This run uses the IHP SG13G2 PDK with a modified .lib file. The gates' delay, capacitance and power values were changed, so the results differ from those of the original IHP SG13G2. The other PDK files (.lef, .gds, wire RC) are unchanged.

[src/rtl/intt_scheduler.sv]
// ---------------------------------------------------------------------------
// intt_scheduler
//
// Sequencer for a shared Kyber inverse-NTT datapath (one Gentleman-Sande
// butterfly, one Montgomery multiplier, one 256-entry dual-port RAM).
// A run issues 7 layers of 128 butterflies (len = 2..128). Each layer is
// followed by a BF_LAT-cycle drain so that its write-backs land before the
// next layer reads. After the last layer come 256 scaling operations by F
// and a MUL_LAT-cycle drain. A one-cycle done pulse ends the run.
//
// Ports
//   clk          in   rising-edge clock
//   rst          in   asynchronous reset, active-high
//   start_ntt    in   run request, sampled only while idle
//   busy         out  run in progress (cycle after start accepted .. done)
//   done_ntt     out  one-cycle completion pulse
//   op_valid     out  op_* fields carry an operation
//   op_ready     in   datapath accepts the op on op_valid & op_ready
//   op_scale     out  0 = butterfly, 1 = scaling op
//   addr_a       out  RAM index j (butterfly) / i (scale)
//   addr_b       out  RAM index j+len (butterfly), 0 for scale
//   zeta_idx     out  zetas[] index for the butterfly, 0 for scale
//   layer        out  current layer 0..6 (len = 2<<layer), 0 otherwise
//   scale_const  out  final scaling constant F (static)
// ---------------------------------------------------------------------------
module intt_scheduler #(
  parameter int N       = 256,
  parameter int Q       = 3329,
  parameter int F       = 3303,
  parameter int BF_LAT  = 4,
  parameter int MUL_LAT = 3
) (
  input  logic        clk,
  input  logic        rst,
  input  logic        start_ntt,
  output logic        busy,
  output logic        done_ntt,
  output logic        op_valid,
  input  logic        op_ready,
  output logic        op_scale,
  output logic [7:0]  addr_a,
  output logic [7:0]  addr_b,
  output logic [6:0]  zeta_idx,
  output logic [2:0]  layer,
  output logic [11:0] scale_const
);

  typedef enum logic [2:0] {
    S_IDLE,
    S_ISSUE,
    S_DRAIN,
    S_SCALE,
    S_SDRAIN,
    S_DONE
  } state_t;

  localparam logic [6:0] LAST_B     = 7'(N / 2 - 1);
  localparam logic [7:0] LAST_I     = 8'(N - 1);
  localparam logic [2:0] LAST_LAYER = 3'd6;
  localparam logic [3:0] BF_LAST    = 4'(BF_LAT - 1);
  localparam logic [3:0] MUL_LAST   = 4'(MUL_LAT - 1);
  // The datapath expects the constant already reduced into [0, Q).
  localparam int         F_RED      = F % Q;

  state_t     state_q, state_d;
  logic [2:0] layer_q, layer_d;
  logic [6:0] b_q, b_d;
  logic [7:0] i_q, i_d;
  logic [3:0] cnt_q, cnt_d;

  // Butterfly operand addressing derived from the in-layer butterfly count.
  logic [3:0] sh_grp;
  logic [3:0] sh_base;
  logic [7:0] bf_len;
  logic [6:0] bf_grp;
  logic [7:0] bf_off;
  logic [7:0] bf_addr_a;
  logic [7:0] bf_addr_b;
  logic [6:0] bf_zeta;

  always_comb begin
    sh_grp    = {1'b0, layer_q} + 4'd1;
    sh_base   = {1'b0, layer_q} + 4'd2;
    bf_len    = 8'd2 << layer_q;
    bf_grp    = b_q >> sh_grp;
    bf_off    = {1'b0, b_q} & (bf_len - 8'd1);
    bf_addr_a = ({1'b0, bf_grp} << sh_base) + bf_off;
    bf_addr_b = bf_addr_a + bf_len;
    // (128 >> layer) - 1 equals 127 >> layer; keeps the arithmetic 7 bits wide.
    // Zetas are consumed from 127 downwards, one per group.
    bf_zeta   = (7'd127 >> layer_q) - bf_grp;
  end

  always_ff @(posedge clk or posedge rst) begin
    if (rst) begin
      state_q <= S_IDLE;
      layer_q <= 3'd0;
      b_q     <= 7'd0;
      i_q     <= 8'd0;
      cnt_q   <= 4'd0;
    end else begin
      state_q <= state_d;
      layer_q <= layer_d;
      b_q     <= b_d;
      i_q     <= i_d;
      cnt_q   <= cnt_d;
    end
  end

  always_comb begin
    state_d  = state_q;
    layer_d  = layer_q;
    b_d      = b_q;
    i_d      = i_q;
    cnt_d    = cnt_q;
    busy     = 1'b0;
    done_ntt = 1'b0;
    op_valid = 1'b0;
    op_scale = 1'b0;
    addr_a   = 8'd0;
    addr_b   = 8'd0;
    zeta_idx = 7'd0;
    layer    = 3'd0;

    case (state_q)
      S_IDLE: begin
        if (start_ntt) begin
          state_d = S_ISSUE;
          layer_d = 3'd0;
          b_d     = 7'd0;
        end
      end

      S_ISSUE: begin
        busy     = 1'b1;
        op_valid = 1'b1;
        addr_a   = bf_addr_a;
        addr_b   = bf_addr_b;
        zeta_idx = bf_zeta;
        layer    = layer_q;
        // Counters only move on a handshake, so a stall holds every field.
        if (op_ready) begin
          if (b_q == LAST_B) begin
            state_d = S_DRAIN;
            cnt_d   = 4'd0;
          end else begin
            b_d = b_q + 7'd1;
          end
        end
      end

      S_DRAIN: begin
        // Hold off the next layer until the last butterfly has written back.
        busy  = 1'b1;
        layer = layer_q;
        if (cnt_q == BF_LAST) begin
          if (layer_q == LAST_LAYER) begin
            state_d = S_SCALE;
            i_d     = 8'd0;
          end else begin
            state_d = S_ISSUE;
            layer_d = layer_q + 3'd1;
            b_d     = 7'd0;
          end
        end else begin
          cnt_d = cnt_q + 4'd1;
        end
      end

      S_SCALE: begin
        busy     = 1'b1;
        op_valid = 1'b1;
        op_scale = 1'b1;
        addr_a   = i_q;
        if (op_ready) begin
          if (i_q == LAST_I) begin
            state_d = S_SDRAIN;
            cnt_d   = 4'd0;
          end else begin
            i_d = i_q + 8'd1;
          end
        end
      end

      S_SDRAIN: begin
        busy = 1'b1;
        if (cnt_q == MUL_LAST) begin
          state_d = S_DONE;
        end else begin
          cnt_d = cnt_q + 4'd1;
        end
      end

      S_DONE: begin
        // start_ntt is deliberately not looked at here; a new run needs IDLE.
        done_ntt = 1'b1;
        state_d  = S_IDLE;
      end

      default: begin
        state_d = S_IDLE;
      end
    endcase
  end

  assign scale_const = 12'(F_RED);

endmodule

[config.mk]
export PLATFORM = ihp-sg13g2
export DESIGN_NAME = intt_scheduler
export DESIGN_NICKNAME = d
export VERILOG_FILES = /design/src/rtl/intt_scheduler.sv
export SDC_FILE = /design/constraint.sdc
export NUM_CORES = 1
export LEC_CHECK = 0
export ABC_AREA = 0
export BUFFER_PORTS_ARGS = -buffer_cell sg13g2_buf_2
export CAP_MARGIN = 30
export CELL_PAD_IN_SITES_DETAIL_PLACEMENT = 0
export CELL_PAD_IN_SITES_GLOBAL_PLACEMENT = 2
export CORE_MARGIN = 30
export CORE_UTILIZATION = 37
export CTS_CLUSTER_DIAMETER = 150
export CTS_CLUSTER_SIZE = 5
export DETAILED_ROUTE_END_ITERATION = 10
export HOLD_SLACK_MARGIN = 0.03
export LIB_FILES = /design/modified/sg13g2_stdcell_typ_1p20V_25C.lib
export PLACE_DENSITY_LB_ADDON = 0.1
export SETUP_SLACK_MARGIN = 0.1
export SLEW_MARGIN = 15
export SYNTH_ARGS = -nofsm -noshare
export SYNTH_HDL_FRONTEND = slang
export SYNTH_SLANG_ARGS = --single-unit
[constraint.sdc]
create_clock -name clk -period 1.7 [get_ports clk]
set_input_delay 0.17 -clock clk [delete_from_list [all_inputs] [get_ports clk]]
set_output_delay 0.17 -clock clk [all_outputs]
set_load 0.005 [all_outputs]
[ihp-sg13g2_excerpts/config.mk]
# From ihp-sg13g2/config.mk (excerpt)
# A value set with ?= is a default, which the design's own settings replace.
export DONT_USE_CELLS += \
sg13g2_lgcp_1 \
sg13g2_sighold \
sg13g2_slgcp_1 \
sg13g2_dfrbp_2
export IO_PLACER_V ?= Metal2
export IO_PLACER_H ?= Metal3
export CORE_MARGIN ?= 17.5
export PLACE_DENSITY ?= 0.65
export MIN_ROUTING_LAYER    ?= Metal2
export MAX_ROUTING_LAYER    ?= Metal5
[ihp-sg13g2_excerpts/tech.lef]
# From ihp-sg13g2/lef/sg13g2_tech.lef (excerpt)
LAYER Metal1
  TYPE ROUTING ;
  DIRECTION HORIZONTAL ;
  PITCH 0.42 ;
  WIDTH 0.16 ;
END Metal1
LAYER Metal2
  TYPE ROUTING ;
  DIRECTION VERTICAL ;
  PITCH 0.48 ;
  WIDTH 0.20 ;
END Metal2
LAYER Metal3
  TYPE ROUTING ;
  DIRECTION HORIZONTAL ;
  PITCH 0.42 ;
  WIDTH 0.20 ;
END Metal3
LAYER Metal4
  TYPE ROUTING ;
  DIRECTION VERTICAL ;
  PITCH 0.48 ;
  WIDTH 0.20 ;
END Metal4
LAYER Metal5
  TYPE ROUTING ;
  DIRECTION HORIZONTAL ;
  PITCH 0.42 ;
  WIDTH 0.20 ;
END Metal5
# From ihp-sg13g2/lef/sg13g2_stdcell.lef (excerpt)
SITE CoreSite
  CLASS CORE ;
  SIZE 0.48 BY 3.78 ;
END CoreSite
[ihp-sg13g2_excerpts/setRC.tcl]
# From ihp-sg13g2/setRC.tcl (excerpt)
# Resistance in kohm and capacitance in pF, per um of wire. Final timing uses extracted values instead.
set_layer_rc -layer Metal2 -resistance 2.53519E-03 -capacitance 1.69121E-04
set_layer_rc -layer Metal3 -resistance 1.54329E-03 -capacitance 1.82832E-04
set_layer_rc -layer Metal4 -resistance 6.31424E-04 -capacitance 1.66454E-04
set_layer_rc -layer Metal5 -resistance 6.84051E-04 -capacitance 8.57431E-05
set_wire_rc -signal -resistance 2.07259E-03 -capacitance 1.73072E-04
set_wire_rc -clock -resistance 2.48603E-03 -capacitance 1.44812E-04
[ihp-sg13g2_excerpts/modified/cells.lib]
/* modified .lib (not the original values) */
/* An excerpt, not the whole library; the values are the modified ones that the flow read. It holds,
   for a selection of cell families, the type with the most instances after synthesis (run 1). It
   also covers part of the worst setup path after layout (run 1). Some of that path's arcs have
   their delay table, with only the index points near the path's slews and loads. Of an arc's
   conditions, only those that set its delay on the path are kept. Further tables are examples, with
   their first few index points only. Everything else is left out. */
/* /design/modified/sg13g2_stdcell_typ_1p20V_25C.lib (modified) */
library (sg13g2_stdcell_typ_1p20V_25C) {
  delay_model : table_lookup;
  capacitive_load_unit (1,pf);
  leakage_power_unit : "1pW";
  time_unit : "1ns";
  voltage_unit : "1V";
  nom_voltage : 1.2;
  power_lut_template (POWER_7x7ds1) {
    variable_1 : input_transition_time;
    variable_2 : total_output_net_capacitance;
  }
  lu_table_template (TIMING_DELAY_7x7ds1) {
    variable_1 : input_net_transition;
    variable_2 : total_output_net_capacitance;
  }
  power_lut_template (passive_POWER_7x1ds1) {
    variable_1 : input_transition_time;
  }
  cell (sg13g2_a21oi_1) {
    area : 9.072;
    cell_leakage_power : 139.662;
    pin (Y) {
      direction : "output";
      function : "!((A1*A2)+B1)";
    }
    pin (A1) {
      direction : "input";
      capacitance : 0.0020796;
    }
    pin (A2) {
      direction : "input";
      capacitance : 0.00210415;
    }
    pin (B1) {
      direction : "input";
      capacitance : 0.00198602;
    }
  }
  cell (sg13g2_a22oi_1) {
    area : 10.8486;
    pin (Y) {
      direction : "output";
      function : "!((A1*A2)+(B1*B2))";
      timing () {
        related_pin : "B1";
        timing_sense : negative_unate;
        timing_type : combinational;
        when : "(A1 * !A2)";
        cell_fall (TIMING_DELAY_7x7ds1) {
          index_1 ("0.0186, 0.0966, 0.174");
          index_2 ("0.001, 0.0234, 0.039");
          values ( \
            "0.0290742, 0.098067, 0.145367", \
            "0.0481547, 0.125634, 0.173485", \
            "0.0597547, 0.149003, 0.199088" \
          );
        }
      }
    }
    pin (A1) {
      direction : "input";
      capacitance : 0.00214149;
    }
    pin (A2) {
      direction : "input";
      capacitance : 0.00213603;
    }
    pin (B1) {
      direction : "input";
      capacitance : 0.00209613;
    }
    pin (B2) {
      direction : "input";
      capacitance : 0.00208062;
    }
  }
  cell (sg13g2_and4_1) {
    area : 14.5152;
    cell_leakage_power : 349.391;
    pin (X) {
      direction : "output";
      function : "(A*B*C*D)";
      timing () {
        related_pin : "A";
        timing_sense : positive_unate;
        timing_type : combinational;
        cell_rise (TIMING_DELAY_7x7ds1) {
          index_1 ("0.0186, 0.0966");
          index_2 ("0.001, 0.0234, 0.039");
          values ( \
            "0.124023, 0.214348, 0.264018", \
            "0.156807, 0.24788, 0.297461" \
          );
        }
      }
    }
    pin (A) {
      direction : "input";
      capacitance : 0.00182472;
    }
    pin (B) {
      direction : "input";
      capacitance : 0.00192176;
    }
    pin (C) {
      direction : "input";
      capacitance : 0.00191822;
    }
    pin (D) {
      direction : "input";
      capacitance : 0.00192435;
    }
  }
  cell (sg13g2_buf_1) {
    area : 7.2576;
    cell_leakage_power : 237.182;
    pin (X) {
      direction : "output";
      function : "A";
    }
    pin (A) {
      direction : "input";
      capacitance : 0.00153911;
    }
  }
  cell (sg13g2_buf_2) {
    area : 9.072;
    pin (X) {
      direction : "output";
      function : "A";
      timing () {
        related_pin : "A";
        timing_sense : positive_unate;
        timing_type : combinational;
        cell_rise (TIMING_DELAY_7x7ds1) {
          index_1 ("0.0186, 0.0966");
          index_2 ("0.001, 0.0468");
          values ( \
            "0.0527042, 0.11863", \
            "0.0878979, 0.15484" \
          );
        }
      }
    }
    pin (A) {
      direction : "input";
      capacitance : 0.0017811;
    }
  }
  cell (sg13g2_dfrbpq_1) {
    area : 48.9888;
    cell_leakage_power : 929.139;
    pin (Q) {
      direction : "output";
      function : "IQ";
      timing () {
        related_pin : "CLK";
        timing_sense : non_unate;
        timing_type : rising_edge;
        cell_fall (TIMING_DELAY_7x7ds1) {
          index_1 ("0.0186, 0.0966, 0.174");
          index_2 ("0.0234, 0.039, 0.0648");
          values ( \
            "0.173568, 0.202297, 0.249713", \
            "0.204888, 0.23373, 0.281122", \
            "0.225849, 0.25466, 0.302036" \
          );
        }
      }
    }
    pin (CLK) {
      direction : "input";
      capacitance : 0.00193878;
      internal_power () {
        rise_power (passive_POWER_7x1ds1) {
          index_1 ("0.0186, 0.0966, 0.174");
          values ( \
            "0.0138085, 0.0133256, 0.0133586" \
          );
        }
      }
    }
    pin (D) {
      direction : "input";
      capacitance : 0.000993734;
    }
    pin (RESET_B) {
      direction : "input";
      capacitance : 0.00356066;
    }
    ff (IQ,IQN) {
      clear : "RESET_B'";
      clocked_on : "CLK";
      next_state : "D";
    }
  }
  cell (sg13g2_inv_1) {
    area : 5.4432;
    cell_leakage_power : 109.626;
    pin (Y) {
      direction : "output";
      function : "!(A)";
      timing () {
        related_pin : "A";
        timing_sense : negative_unate;
        timing_type : combinational;
        cell_rise (TIMING_DELAY_7x7ds1) {
          index_1 ("0.0186, 0.0966");
          index_2 ("0.001, 0.0234, 0.039");
          values ( \
            "0.0178913, 0.0738603, 0.111479", \
            "0.0346551, 0.11082, 0.149938" \
          );
        }
      }
    }
    pin (A) {
      direction : "input";
      capacitance : 0.00255203;
    }
  }
  cell (sg13g2_mux2_1) {
    area : 18.144;
    cell_leakage_power : 352.265;
    pin (X) {
      direction : "output";
      function : "(!S*A0)+(S*A1)";
      timing () {
        related_pin : "A0";
        timing_sense : positive_unate;
        timing_type : combinational;
        cell_rise (TIMING_DELAY_7x7ds1) {
          index_1 ("0.0186, 0.0966");
          index_2 ("0.001, 0.0234");
          values ( \
            "0.06221, 0.117818", \
            "0.0901744, 0.146045" \
          );
        }
      }
    }
    pin (A0) {
      direction : "input";
      capacitance : 0.00283616;
    }
    pin (A1) {
      direction : "input";
      capacitance : 0.0029423;
    }
    pin (S) {
      direction : "input";
      capacitance : 0.00515132;
    }
  }
  cell (sg13g2_nand2_1) {
    area : 7.2576;
    cell_leakage_power : 125.118;
    pin (Y) {
      direction : "output";
      function : "!(A*B)";
      timing () {
        related_pin : "A";
        timing_sense : negative_unate;
        timing_type : combinational;
        cell_fall (TIMING_DELAY_7x7ds1) {
          index_1 ("0.0186, 0.0966, 0.174");
          index_2 ("0.001, 0.0234, 0.039");
          values ( \
            "0.0283403, 0.116693, 0.17661", \
            "0.0497553, 0.155663, 0.216366", \
            "0.0618263, 0.189126, 0.253979" \
          );
        }
      }
    }
    pin (A) {
      direction : "input";
      capacitance : 0.0024819;
    }
    pin (B) {
      direction : "input";
      capacitance : 0.00256118;
    }
  }
  cell (sg13g2_nor2_1) {
    area : 7.2576;
    cell_leakage_power : 101.996;
    pin (Y) {
      direction : "output";
      function : "!(A+B)";
      timing () {
        related_pin : "A";
        timing_sense : negative_unate;
        timing_type : combinational;
        cell_rise (TIMING_DELAY_7x7ds1) {
          index_1 ("0.0186, 0.0966");
          index_2 ("0.001, 0.0234");
          values ( \
            "0.0381726, 0.157354", \
            "0.0597056, 0.185676" \
          );
        }
      }
      internal_power () {
        related_pin : "B";
        rise_power (POWER_7x7ds1) {
          index_1 ("0.0186, 0.0966");
          index_2 ("0.001, 0.0234, 0.039");
          values ( \
            "0.0021685, 0.0025741, 0.00257653", \
            "0.00208752, 0.0023282, 0.00236268" \
          );
        }
      }
    }
    pin (A) {
      direction : "input";
      capacitance : 0.00243254;
    }
    pin (B) {
      direction : "input";
      capacitance : 0.00233525;
    }
  }
  cell (sg13g2_o21ai_1) {
    area : 9.072;
    cell_leakage_power : 276.075;
    pin (Y) {
      direction : "output";
      function : "!((A1+A2)*B1)";
      timing () {
        related_pin : "A1";
        timing_sense : negative_unate;
        timing_type : combinational;
        cell_rise (TIMING_DELAY_7x7ds1) {
          index_1 ("0.0186, 0.0966");
          index_2 ("0.001, 0.0234, 0.039");
          values ( \
            "0.0481259, 0.161011, 0.238308", \
            "0.0686508, 0.184343, 0.261844" \
          );
        }
      }
      internal_power () {
        related_pin : "B1";
        rise_power (POWER_7x7ds1) {
          index_1 ("0.0186, 0.0966, 0.174");
          index_2 ("0.001, 0.0234");
          values ( \
            "0.00153626, 0.00200214", \
            "0.00139714, 0.00178803", \
            "0.00153165, 0.00165681" \
          );
        }
      }
    }
    pin (A1) {
      direction : "input";
      capacitance : 0.00323669;
    }
    pin (A2) {
      direction : "input";
      capacitance : 0.00320698;
    }
    pin (B1) {
      direction : "input";
      capacitance : 0.00308124;
    }
  }
  cell (sg13g2_or2_1) {
    area : 9.072;
    cell_leakage_power : 124.087;
    pin (X) {
      direction : "output";
      function : "(A+B)";
      timing () {
        related_pin : "A";
        timing_sense : positive_unate;
        timing_type : combinational;
        cell_rise (TIMING_DELAY_7x7ds1) {
          index_1 ("0.0186, 0.0966, 0.174");
          index_2 ("0.001, 0.0234");
          values ( \
            "0.043966, 0.095426", \
            "0.0729537, 0.124822", \
            "0.0916477, 0.144194" \
          );
        }
      }
    }
    pin (A) {
      direction : "input";
      capacitance : 0.0017775;
    }
    pin (B) {
      direction : "input";
      capacitance : 0.00165393;
    }
  }
  cell (sg13g2_tiehi) {
    area : 7.2576;
    cell_leakage_power : 121.939;
    pin (L_HI) {
      direction : "output";
      function : "1";
    }
  }
  cell (sg13g2_xnor2_1) {
    area : 14.5152;
    cell_leakage_power : 350.581;
    pin (Y) {
      direction : "output";
      function : "!(A^B)";
      timing () {
        related_pin : "A";
        timing_sense : non_unate;
        timing_type : combinational;
        cell_rise (TIMING_DELAY_7x7ds1) {
          index_1 ("0.0186, 0.0966, 0.174");
          index_2 ("0.001, 0.0234, 0.039");
          values ( \
            "0.0522203, 0.178958, 0.265293", \
            "0.0786603, 0.20984, 0.296524", \
            "0.0950853, 0.236512, 0.323945" \
          );
        }
      }
    }
    pin (A) {
      direction : "input";
      capacitance : 0.00421634;
    }
    pin (B) {
      direction : "input";
      capacitance : 0.00381623;
    }
  }
}
# results with the modified .lib
# Yosys cells after proc, flatten, opt, wreduce, memory -nomap -nowiden
# Cells that the tools add are included.
# Widths: inputs -> output; s select.
# word_totals
elab_cells	95
regBits	25
output_inout_bits	42
in_bits	4
# op_classes
add_sub_neg	10
shift	4
eq_ne	23
muxes	39
n_bitwise	1
n_reduce_logical	13
# op_table
operator	count
$mux 7	6
$mux 8	5
$mux 3	11
$pmux 8 s2	2
$ne 2x2->1 const B	13
$mux 4	6
$pmux 7 s3	1
$add 8x8->8	2
$pmux 4 s4	1
$pmux 3 s5	1
$reduce_and 7->1	2
$eq 3x3->1 const B	3
$add 8x1->8 const B	1
$and 7x8->8	1
$eq 4x2->1 const B	2
$eq 8x8->1 const B	1
$shl 2x3->8 const A	1
$shl 7x4->8	1
$sub 8x1->8 const B	1
$add 7x1->7 const B	1
$eq 7x7->1 const B	1
$shr 7x3->7 const A	1
$shr 7x4->7	1
$sub 7x7->7	1
18 further kinds	24

# Longest topological paths before layout
# Gate-level depths: netlist (run 1).
# depth
word_depth	6
mapped_depth	8
ltp_nobuf	7

# Worst setup path before layout (run 1)
# OpenSTA, ideal clock, no wires.
# synth_path
path_type	flip-flop to flip-flop
from	register b_q[2]
to	register state_q[0]
period_less_slack_ns	0.995
required_time_ns	1.604
stages_incl_launch_ff	7
setup_time_ns	0.096
path_slack_ns	0.705
arrival_time_ns	0.900
n_path_buf	1
path_cell_list	dfrbpq_1 buf_8 and4_1 and4_1 nand2b_1 nand4_1 mux2_1
# synth_via
elab_chain_cells	3
# synth_lines
element	line	rtl
from (decl)	67	logic [6:0] b_q, b_d;
from (signal assigned)	98	b_q <= 7'd0;
from (signal assigned)	104	b_q <= b_d;
$eq 7x7->1	143	if (b_q == LAST_B) begin
$ne 2x2->1 (no source line)	--	
$reduce_and 7->1 (no source line)	--	
to (signal assigned)	102	state_q <= state_d;
to (decl)	65	state_t state_q, state_d;
# Every way passes these cells.
# A chain may end at the register's enable or synchronous reset.

# Final worst setup path (run 1)
# layout_path
from	register state_q[1]
to	output port addr_a[1]
# layout_via
elab_chain_cells	2
word_cells_on_any_way	3
cone_classes	eq/ne (2); mux (1)
# layout_lines
element	line	rtl
$eq 3x2->1 or $eq 3x1->1 (tied branches)	125	case (state_q)
$pmux 8 s2 *	125	
to (decl)	41	output logic [7:0] addr_a,
# Mark *: on every way between the ends. The rest lies on a longest branch, timed or not.

# Cells and area after synthesis (run 1), for the excerpt's cell types
# synth_cell_usage
lib_cell	count	area_um2
nor2_1	36	261.3
o21ai_1	32	290.3
nand2_1	26	188.7
dfrbpq_1	25	1224.7
a21oi_1	22	199.6
buf_1	22	159.7
inv_1	21	114.3
a22oi_1	11	119.3
and4_1	6	87.1
or2_1	5	45.4
mux2_1	4	72.6
xnor2_1	2	29.0
buf_2	1	9.1
tiehi	1	7.3
types not in the excerpt (20)	83	1045.1
total	297	3853.4

# Cell delays on the worst setup path of the routed design (run 1)
# Loads are pin plus wire capacitance. Wire resistance can move a delay away from a plain table lookup.
# layout_launch
path_type	flip-flop to output port
launch_clk_at_ns	0.1750
# layout_path_arcs
lib_cell	arc	edges	input_wire_delay_ns	input_transition_ns	load_pF	arc_delay_ns	out_arrival_ns
dfrbpq_1	CLK->Q	rise->fall	0.0000	0.0424	0.0314	0.1974	0.3723
buf_1	A->X	fall->fall	0.0004	0.0844	0.0282	0.1384	0.5110
inv_1	A->Y	fall->rise	0.0004	0.0878	0.0340	0.1330	0.6444
nand2_1	A->Y	rise->fall	0.0003	0.1276	0.0301	0.1955	0.8402
buf_1	A->X	fall->fall	0.0007	0.1748	0.0297	0.1669	1.0078
nor2_1	A->Y	fall->rise	0.0005	0.0931	0.0049	0.0808	1.0891
a22oi_1	B1->Y	rise->fall	0.0001	0.0582	0.0033	0.0463	1.1354
inv_1	A->Y	fall->rise	0.0000	0.0494	0.0022	0.0278	1.1633
buf_2	A->X	rise->rise	0.0000	0.0203	0.0095	0.0657	1.2290
# layout_path_end
arrival_time_ns	1.2291
required_time_ns	1.5300
path_slack_ns	0.3009

# results with the modified .lib
==> results of run 1 <==
metrics by stage:
stage	setup WS (ns)	hold WS, ns
6_report	0.301	0.232
5_1_grt	0.147	0.241
4_1_cts	0.282	0.224
3_5_place_dp	0.480	0.233
3_3_place_gp	0.494	0.233
2_1_floorplan	0.705	0.216
sequential cells by signal (all words and copies together) (netlist names):
register / count
i_q: 8
b_q: 7
cnt_q: 4
layer_q: 3
state_q: 3
worst reg2reg max path, stage delays in order, from the launching register on:
cell and delay (ns):
dfrbpq_1 0.21, buf_1 0.16, buf_1 0.14, nand2b_1 0.11, nor2_1 0.05, a22oi_1 0.10, nand4_1 0.20, mux2_1 0.14
worst paths after layout:
kind / cells after the start / end / slack (ns)
min in group asynchronous: 2 / i_q[3]$_DFFE_PP0P_ / 0.28
max in group asynchronous: 4 / layer_q[1]$_DFFE_PP0P_ / 1.03
hold / removal: 4 / layer_q[1]$_DFFE_PP0P_ / 0.23
setup reg to reg: 7 / state_q[0]$_DFFE_PP0P_ / 0.51
hold reg to reg: 1 / i_q[4]$_DFFE_PP0P_ / 0.25
setup / recovery: 8 / addr_a[1] / 0.30
final cells by class:
type                       instances  area, sq um  share of cell area (%)
timing repair buffer              54          452                    11.2
tie                               12         87.1                    2.15
sequential                        25         1220                    30.3
clock buffer                       8         99.8                    2.47
inverter                          22          122                    3.01
multi-input combinational        213         2060                    50.9
synth_stat cells, drive strengths merged:
library cell	instances	area, sq um
o21ai	32	290
nor4	2	21.8
a22oi	11	119
nor2	37	272
dfrbpq	25	1220
nor2b	4	36.3
a21o	10	127
buf	35	434
nor3	13	125
a221oi	7	102
tiehi	1	7.26
inv	22	122
or3	1	14.5
and2	6	54.4
nand2b	8	78.0
nand3b	1	12.7
nand2	26	189
mux4	1	38.1
nand4	4	43.5
nand3	10	90.7
mux2	4	72.6
and4	6	87.1
or2	6	56.2
xnor2	2	29.0
a21oi	22	200
tielo	1	7.26
per-layer routing:
metal / track usage [%] / vias to the layer above / share of wire, %
Metal5: 0 / - / 0
Metal2: 11.9 / 987 / 52
Metal1: - / 1094 / -
Metal4: 0.0172 / 0 / 1.4
Metal3: 7.70 / 30 / 46
power by group:
part,switching (mW),internal [mW]
Combinational,0.604,0.508
Sequential,0.0964,1.25
Clock,0.121,0.205
Total,0.821,1.96
cells by family after synthesis:
family                    after synthesis  synth area share, %
other                                   2                0.377
buffers and inverters                  57                 14.4
xor gates and xnor gates                2                0.753
DFF                                    25                 31.8
and+or+nand+nor                       124                 28.1
AOI/OAI and AO/OA                      82                 21.7
muxes                                   5                 2.87
==> summary.md, run 1 <==
| Metric | Value |
|---|---|
| Wire length on Metal4 | `about 130 microns` |
| Worst IR Drop VDD | `between 0.004 and 0.005 V` |
| PostCTS Resize Cnt | `0` |
| # clock sinks | `25` |
| Cell Area, Synth | `3850 sq um` |
| GPL Wtd Cong | `0.512` |
| Number of global-route vias before repair | `2173` |
| Share of layout cells above drive strength 1 | `about 14%` |
| P_leak | `about 770 nW` |
| Count of different cell masters after synthesis | `34` |
| DRT Pass-1 Iters | `4` |
| CP Data Arrival Time | `~1.2 ns` |
| Max Root-Sink Buffers | `2` |
| Yosys Warn Count | `1` |
| Aggregate global routing overflow | `0` |
| Post-DR wirelength/cell | `~28 microns` |
| DR WL Metal3 | `around 4.3 mm` |
| Antenna fix cells | `0` |
| Reg clk slew, reported paths | `around 0.040 ns` |
| Final std cells w/o fill | `between 300 and 400` |
| # Taps | `0` |
| WL final | `9.31 mm` |
| Total GRT Usage | `roughly 4.8%` |
| Port buffer count | `33` |
| Kind of cell adding the most delay to the critical path | `buffers and inverters` |
| Flops & latches, synth | `25` |
| PwrDens | `roughly 690 nW/um^2` |
| I/O pin count | `46` |
| Die ar. | `approximately 26000 sq um` |
| Slew Limit Fails | `0` |
| Max-fanout violation count | `0` |
| CP max-delay cell | `dfrbpq_1` |
| Clock Latency Late Sink | `0.18 ns` |
| Fin util | `between 40% and 50%` |
| Commonest cells after routing, fill and taps aside | `nor2_1 (36), buf_2 (36), o21ai_1 (32)` |
| Via Count | `around 2100` |
| Initial DRC count | `119` |
| CTS tree | `done` |
| Root buf cell | `buf_4` |
| DP Cell Count | `around 330` |
| Area grow syn2layout | `4.94%` |
| Number of max-cap violations | `0` |
| Slew headroom | `between 80 and 90%` |
| Count of final setup violators | `0` |
| CP Cell Sequence | `buf_1 -> inv_1 -> nand2_1 -> buf_1 -> nor2_1 -> a22oi_1 -> inv_1 -> buf_2` |
| Mean Syn Cell Area | `13.0 sq um` |
| WP buf/inv | `5` |
| Hold Startpoint | `start_ntt` |
| CP Max Fanout | `8` |
| Largest net degree at the start of global routing | `9` |
| HPWL Detailed | `7.50 mm` |
| First-pass GRT wire length | `approximately 14 mm` |
| R2r startpoint | `state_q[1]$_DFFE_PP0P_` |
| Vias/cell | `around 6.3` |
| Final Hold Fails | `0` |
| Mapped Cells | `~300` |
| Core Area | `roughly 10000 sq um` |
| Achievable Freq | `about 710 MHz` |
| Metal2 Wirelength | `between 4 and 5 mm` |
| Placed standard-cell area | `3940 sq um` |
| Tmin final | `1.40 ns` |
| Post-CTS setup buffer count | `0` |
| Floorplan row count | `26` |
| Least-Margin Pin Slew | `0.316 ns` |
| Pwr Total | `2.78 mW` |
| Outcome | `complete, no violations` |
| Skew final | `about 0.0028 ns` |
| Worst path max stage delay | `0.20 ns` |
| FILL cells | `about 700` |
| Initial antenna violation count | `0` |
| RSZ-0062 raised after global routing | `false` |
| Final ANT Viol Nets | `0` |
| CP Data Required Time | `1.53 ns` |
| Period utilisation layout | `between 80% and 90%` |
| Die X | `about 160 microns` |
| Critical Path Sink Type | `output port` |
| Cts hold-fix bufs | `0` |
| Starting density of the core | `about 39%` |
| Hold Crit Class | `in2reg` |
| Crit path kind | `reg2out` |
| Setup TNS | `0 ns` |
| Die H | `162 microns` |
| Final Cell Area | `~4000 sq um` |
| CTS buffer count | `5` |
| CP Launch Point | `state_q[1]$_DFFE_PP0P_` |
| DRC violations left | `0` |
| Sequential area share after synthesis | `a little under a third` |
| CP startpoint kind | `flip-flop` |
| Nets | `roughly 340` |
| CTS H-tree depth | `2` |
Power figures use the tool's default switching activity.
==> run 2: changes to the inputs <==
- CORE_UTILIZATION: 37 -> 31
- clock period: 1.7 -> 1.25 ns (I/O delays scaled with it)
# results with the modified .lib
==> run 2 against run 1 <==
  * Non-clock buffer count is 15 higher
  * Power is 41% higher
  * Sequential power is 36% higher
  * Core utilization is 5.9 points lower
  * Critical path depth is 3 lower
  * Largest cell class unchanged
  * Largest power group unchanged
  * Highest routed layer unchanged
==> summary.md, run 2 (synthesized netlist as in run 1, its figures left out) <==
| Metric | Value |
|---|---|
| Outcome | `complete, no violations` |
| Final ANT Viol Nets | `0 (unchanged)` |
| I/O pin count | `46 (unchanged)` |
| Reg clk slew, reported paths | `0.04 ns (about the same)` |
| Nets | `352 (+4.5%)` |
| Antenna fix cells | `0 (unchanged)` |
| Largest net degree at the start of global routing | `9 (unchanged)` |
| Skew final | `0.00476 ns (+0.00193 ns)` |
| Reg2reg end | `state_q[0]$_DFFE_PP0P_` |
| Critical Path Sink Type | `flip-flop` |
| DR WL Metal3 | `4.53 mm (+5.5%)` |
| Vias/cell | `6.23 (-1.4%)` |
| Aggregate global routing overflow | `0 (unchanged)` |
| Initial antenna violation count | `0 (unchanged)` |
| CP max-delay cell | `and4_2` |
| Area grow syn2layout | `8.80%` |
| # clock sinks | `25 (unchanged)` |
| Setup TNS | `0 ns (unchanged)` |
| Max Root-Sink Buffers | `2 (unchanged)` |
| Final Hold Fails | `0 (unchanged)` |
| Die ar. | `29400 sq um (+12%)` |
| Worst IR Drop VDD | `0.00714 V (+53%)` |
| Core Area | `12200 sq um (+22%)` |
| Die X | `171 microns (+5.8%)` |
| Commonest cells after routing, fill and taps aside | `buf_2 (43), nor2_1 (35), o21ai_1 (32)` |
| CTS tree | `done` |
| Slew headroom | `91.1% (+3.8 points)` |
| CP Data Arrival Time | `1.17 ns (-0.06 ns)` |
| Die H | `171 microns (+5.8%)` |
| HPWL Detailed | `7.96 mm (+6.2%)` |
| Worst R2R Setup Slack | `0.16 ns (-0.35 ns)` |
| CP Cell Sequence | `and4_1 -> and4_2 -> nand2b_1 -> nand4_1 -> mux2_1` |
| Max reg flops | `8 (unchanged)` |
| Achievable Freq | `about 920 MHz` |
| Hold Crit Class | `in2async` |
| Root buf cell | `buf_4` |
| Share of layout cells above drive strength 1 | `18.3% (+4.3 points)` |
| Total GRT Usage | `4.61% (-0.18 points)` |
| R2r worst-path depth | `5 (-2)` |
| Slew Limit Fails | `0 (unchanged)` |
| Post-DR wirelength/cell | `28.7 microns (+3.0%)` |
| Wire length on Metal4 | `188 microns (+46%)` |
| CP Max Fanout | `6 (-2)` |
| PwrDens | `938 nW/um^2 (+36%)` |
| Largest Register | `i_q` |
| P_leak | `1040 nW (+35%)` |
| WL final | `10.0 mm (+7.6%)` |
| R2r startpoint | `b_q[0]$_DFFE_PP0P_` |
| Starting density of the core | `31.7% (-6.8 points)` |
| Max-fanout violation count | `0 (unchanged)` |
| CTS H-tree depth | `2 (unchanged)` |
| Port buffer count | `33 (unchanged)` |
| Metal2 Wirelength | `5.29 mm (+8.4%)` |
| Least-Margin Pin Slew | `0.222 ns (-0.0942 ns)` |
| WHS | `0.177 ns (-0.0554 ns)` |
| Cts hold-fix bufs | `0 (unchanged)` |
| Number of max-cap violations | `0 (unchanged)` |
| Period utilisation layout | `between 80% and 90%` |
| RSZ-0062 raised after global routing | `false` |
| Clock Latency Late Sink | `0.18 ns (about the same)` |
| CP startpoint kind | `flip-flop` |
| Regs by FF count | `i_q x8, b_q x7, cnt_q x4` |
| Initial DRC count | `127 (+6.7%)` |
| Worst path max stage delay | `0.25 ns (+0.05 ns)` |
| Floorplan row count | `29 (+12%)` |
| DRC violations left | `0 (unchanged)` |
| WP buf/inv | `0 (-5)` |
| First-pass GRT wire length | `15.1 mm (+5.9%)` |
| # Taps | `0 (unchanged)` |
| Number of global-route vias before repair | `2193 (+0.92%)` |
| CTS buffer count | `5 (unchanged)` |
| Count of final setup violators | `0 (unchanged)` |
| Commonest non-fill, non-tap cell in the layout | `buf_2` |
| GPL Wtd Cong | `0.489 (-4.5%)` |
| DRT Pass-1 Iters | `4 (unchanged)` |
| Crit path kind | `reg2reg` |
| Via Count | `2174 (+3.0%)` |
| CP Data Required Time | `1.33 ns (-0.20 ns)` |
| Tmin final | `approximately 1.1 ns` |
| Kind of cell adding the most delay to the critical path | `simple AND/OR/NAND/NOR gates` |
| FILL cells | `853 (+25%)` |
[run 2: changes by cell type in the layout (fill, tap and decap cells not counted), sizes merged]
cell / before / now
buf: 62 / 77
[run 2: per-layer routing]
| layer | vias to the layer above | track usage, % | share of wire [%] |
|---|---|---|---|
| Metal2 | 1026 | 11.7 | 53 |
| Metal1 | 1123 | - | - |
| Metal5 | - | 0 | 0 |
| Metal4 | 0 | 0 | 1.9 |
| Metal3 | 25 | 7.20 | 45 |
[run 2: layout make-up]
cell class | count | area (sq um) | share of cell area, %
clock buffer | 8 | 99.8 | 2.38
inverter | 22 | 125 | 2.99
multi-input combinational | 213 | 2070 | 49.4
sequential | 25 | 1230 | 29.3
tie | 12 | 87.1 | 2.08
timing repair buffer | 69 | 581 | 13.8
[run 2: what timing repair did]
action / 4_1_cts / 5_1_grt
pin swaps: 0 / 4
resized for setup: 1 / 14
endpoints found under the setup margin: 11 / 40
setup buffers: 0 / 6
[run 2: worst max path at each step]
stage	startpoint	to	slack, ns	cells after the start
after floorplan	b_q[2]$_DFFE_PP0P_	state_q[0]$_DFFE_PP0P_	0.25	6
after global placement	b_q[0]$_DFFE_PP0P_	state_q[0]$_DFFE_PP0P_	0.17	5
after detailed placement	b_q[0]$_DFFE_PP0P_	state_q[0]$_DFFE_PP0P_	0.14	5
after CTS	state_q[2]$_DFFE_PP0P_	zeta_idx[4]	0.1	6
after global routing	state_q[2]$_DFFE_PP0P_	cnt_q[2]$_DFFE_PP0P_	0.10	6
final	b_q[0]$_DFFE_PP0P_	state_q[0]$_DFFE_PP0P_	0.16	5
[run 2: report_power, final]
part           internal (mW)  switching (mW)
Sequential              1.70           0.131
Clock                  0.278           0.163
Combinational          0.789           0.867
Total                   2.77            1.16
[run 2: metrics by stage]
stage / power (mW) / cells / setup WS (ns) / util (%) / area [sq um]
6_report: 3.93 / 349 / 0.164 / 34.5 / 4190
5_1_grt: 4.22 / 349 / 0.103 / 34.5 / 4190
3_5_place_dp: 3.47 / 335 / 0.145 / 33.0 / 4010
2_1_floorplan: 2.99 / 307 / 0.255 / - / 3930
3_3_place_gp: 3.49 / 335 / 0.166 / 33.0 / 4010
4_1_cts: 3.92 / 343 / 0.0976 / 33.9 / 4120
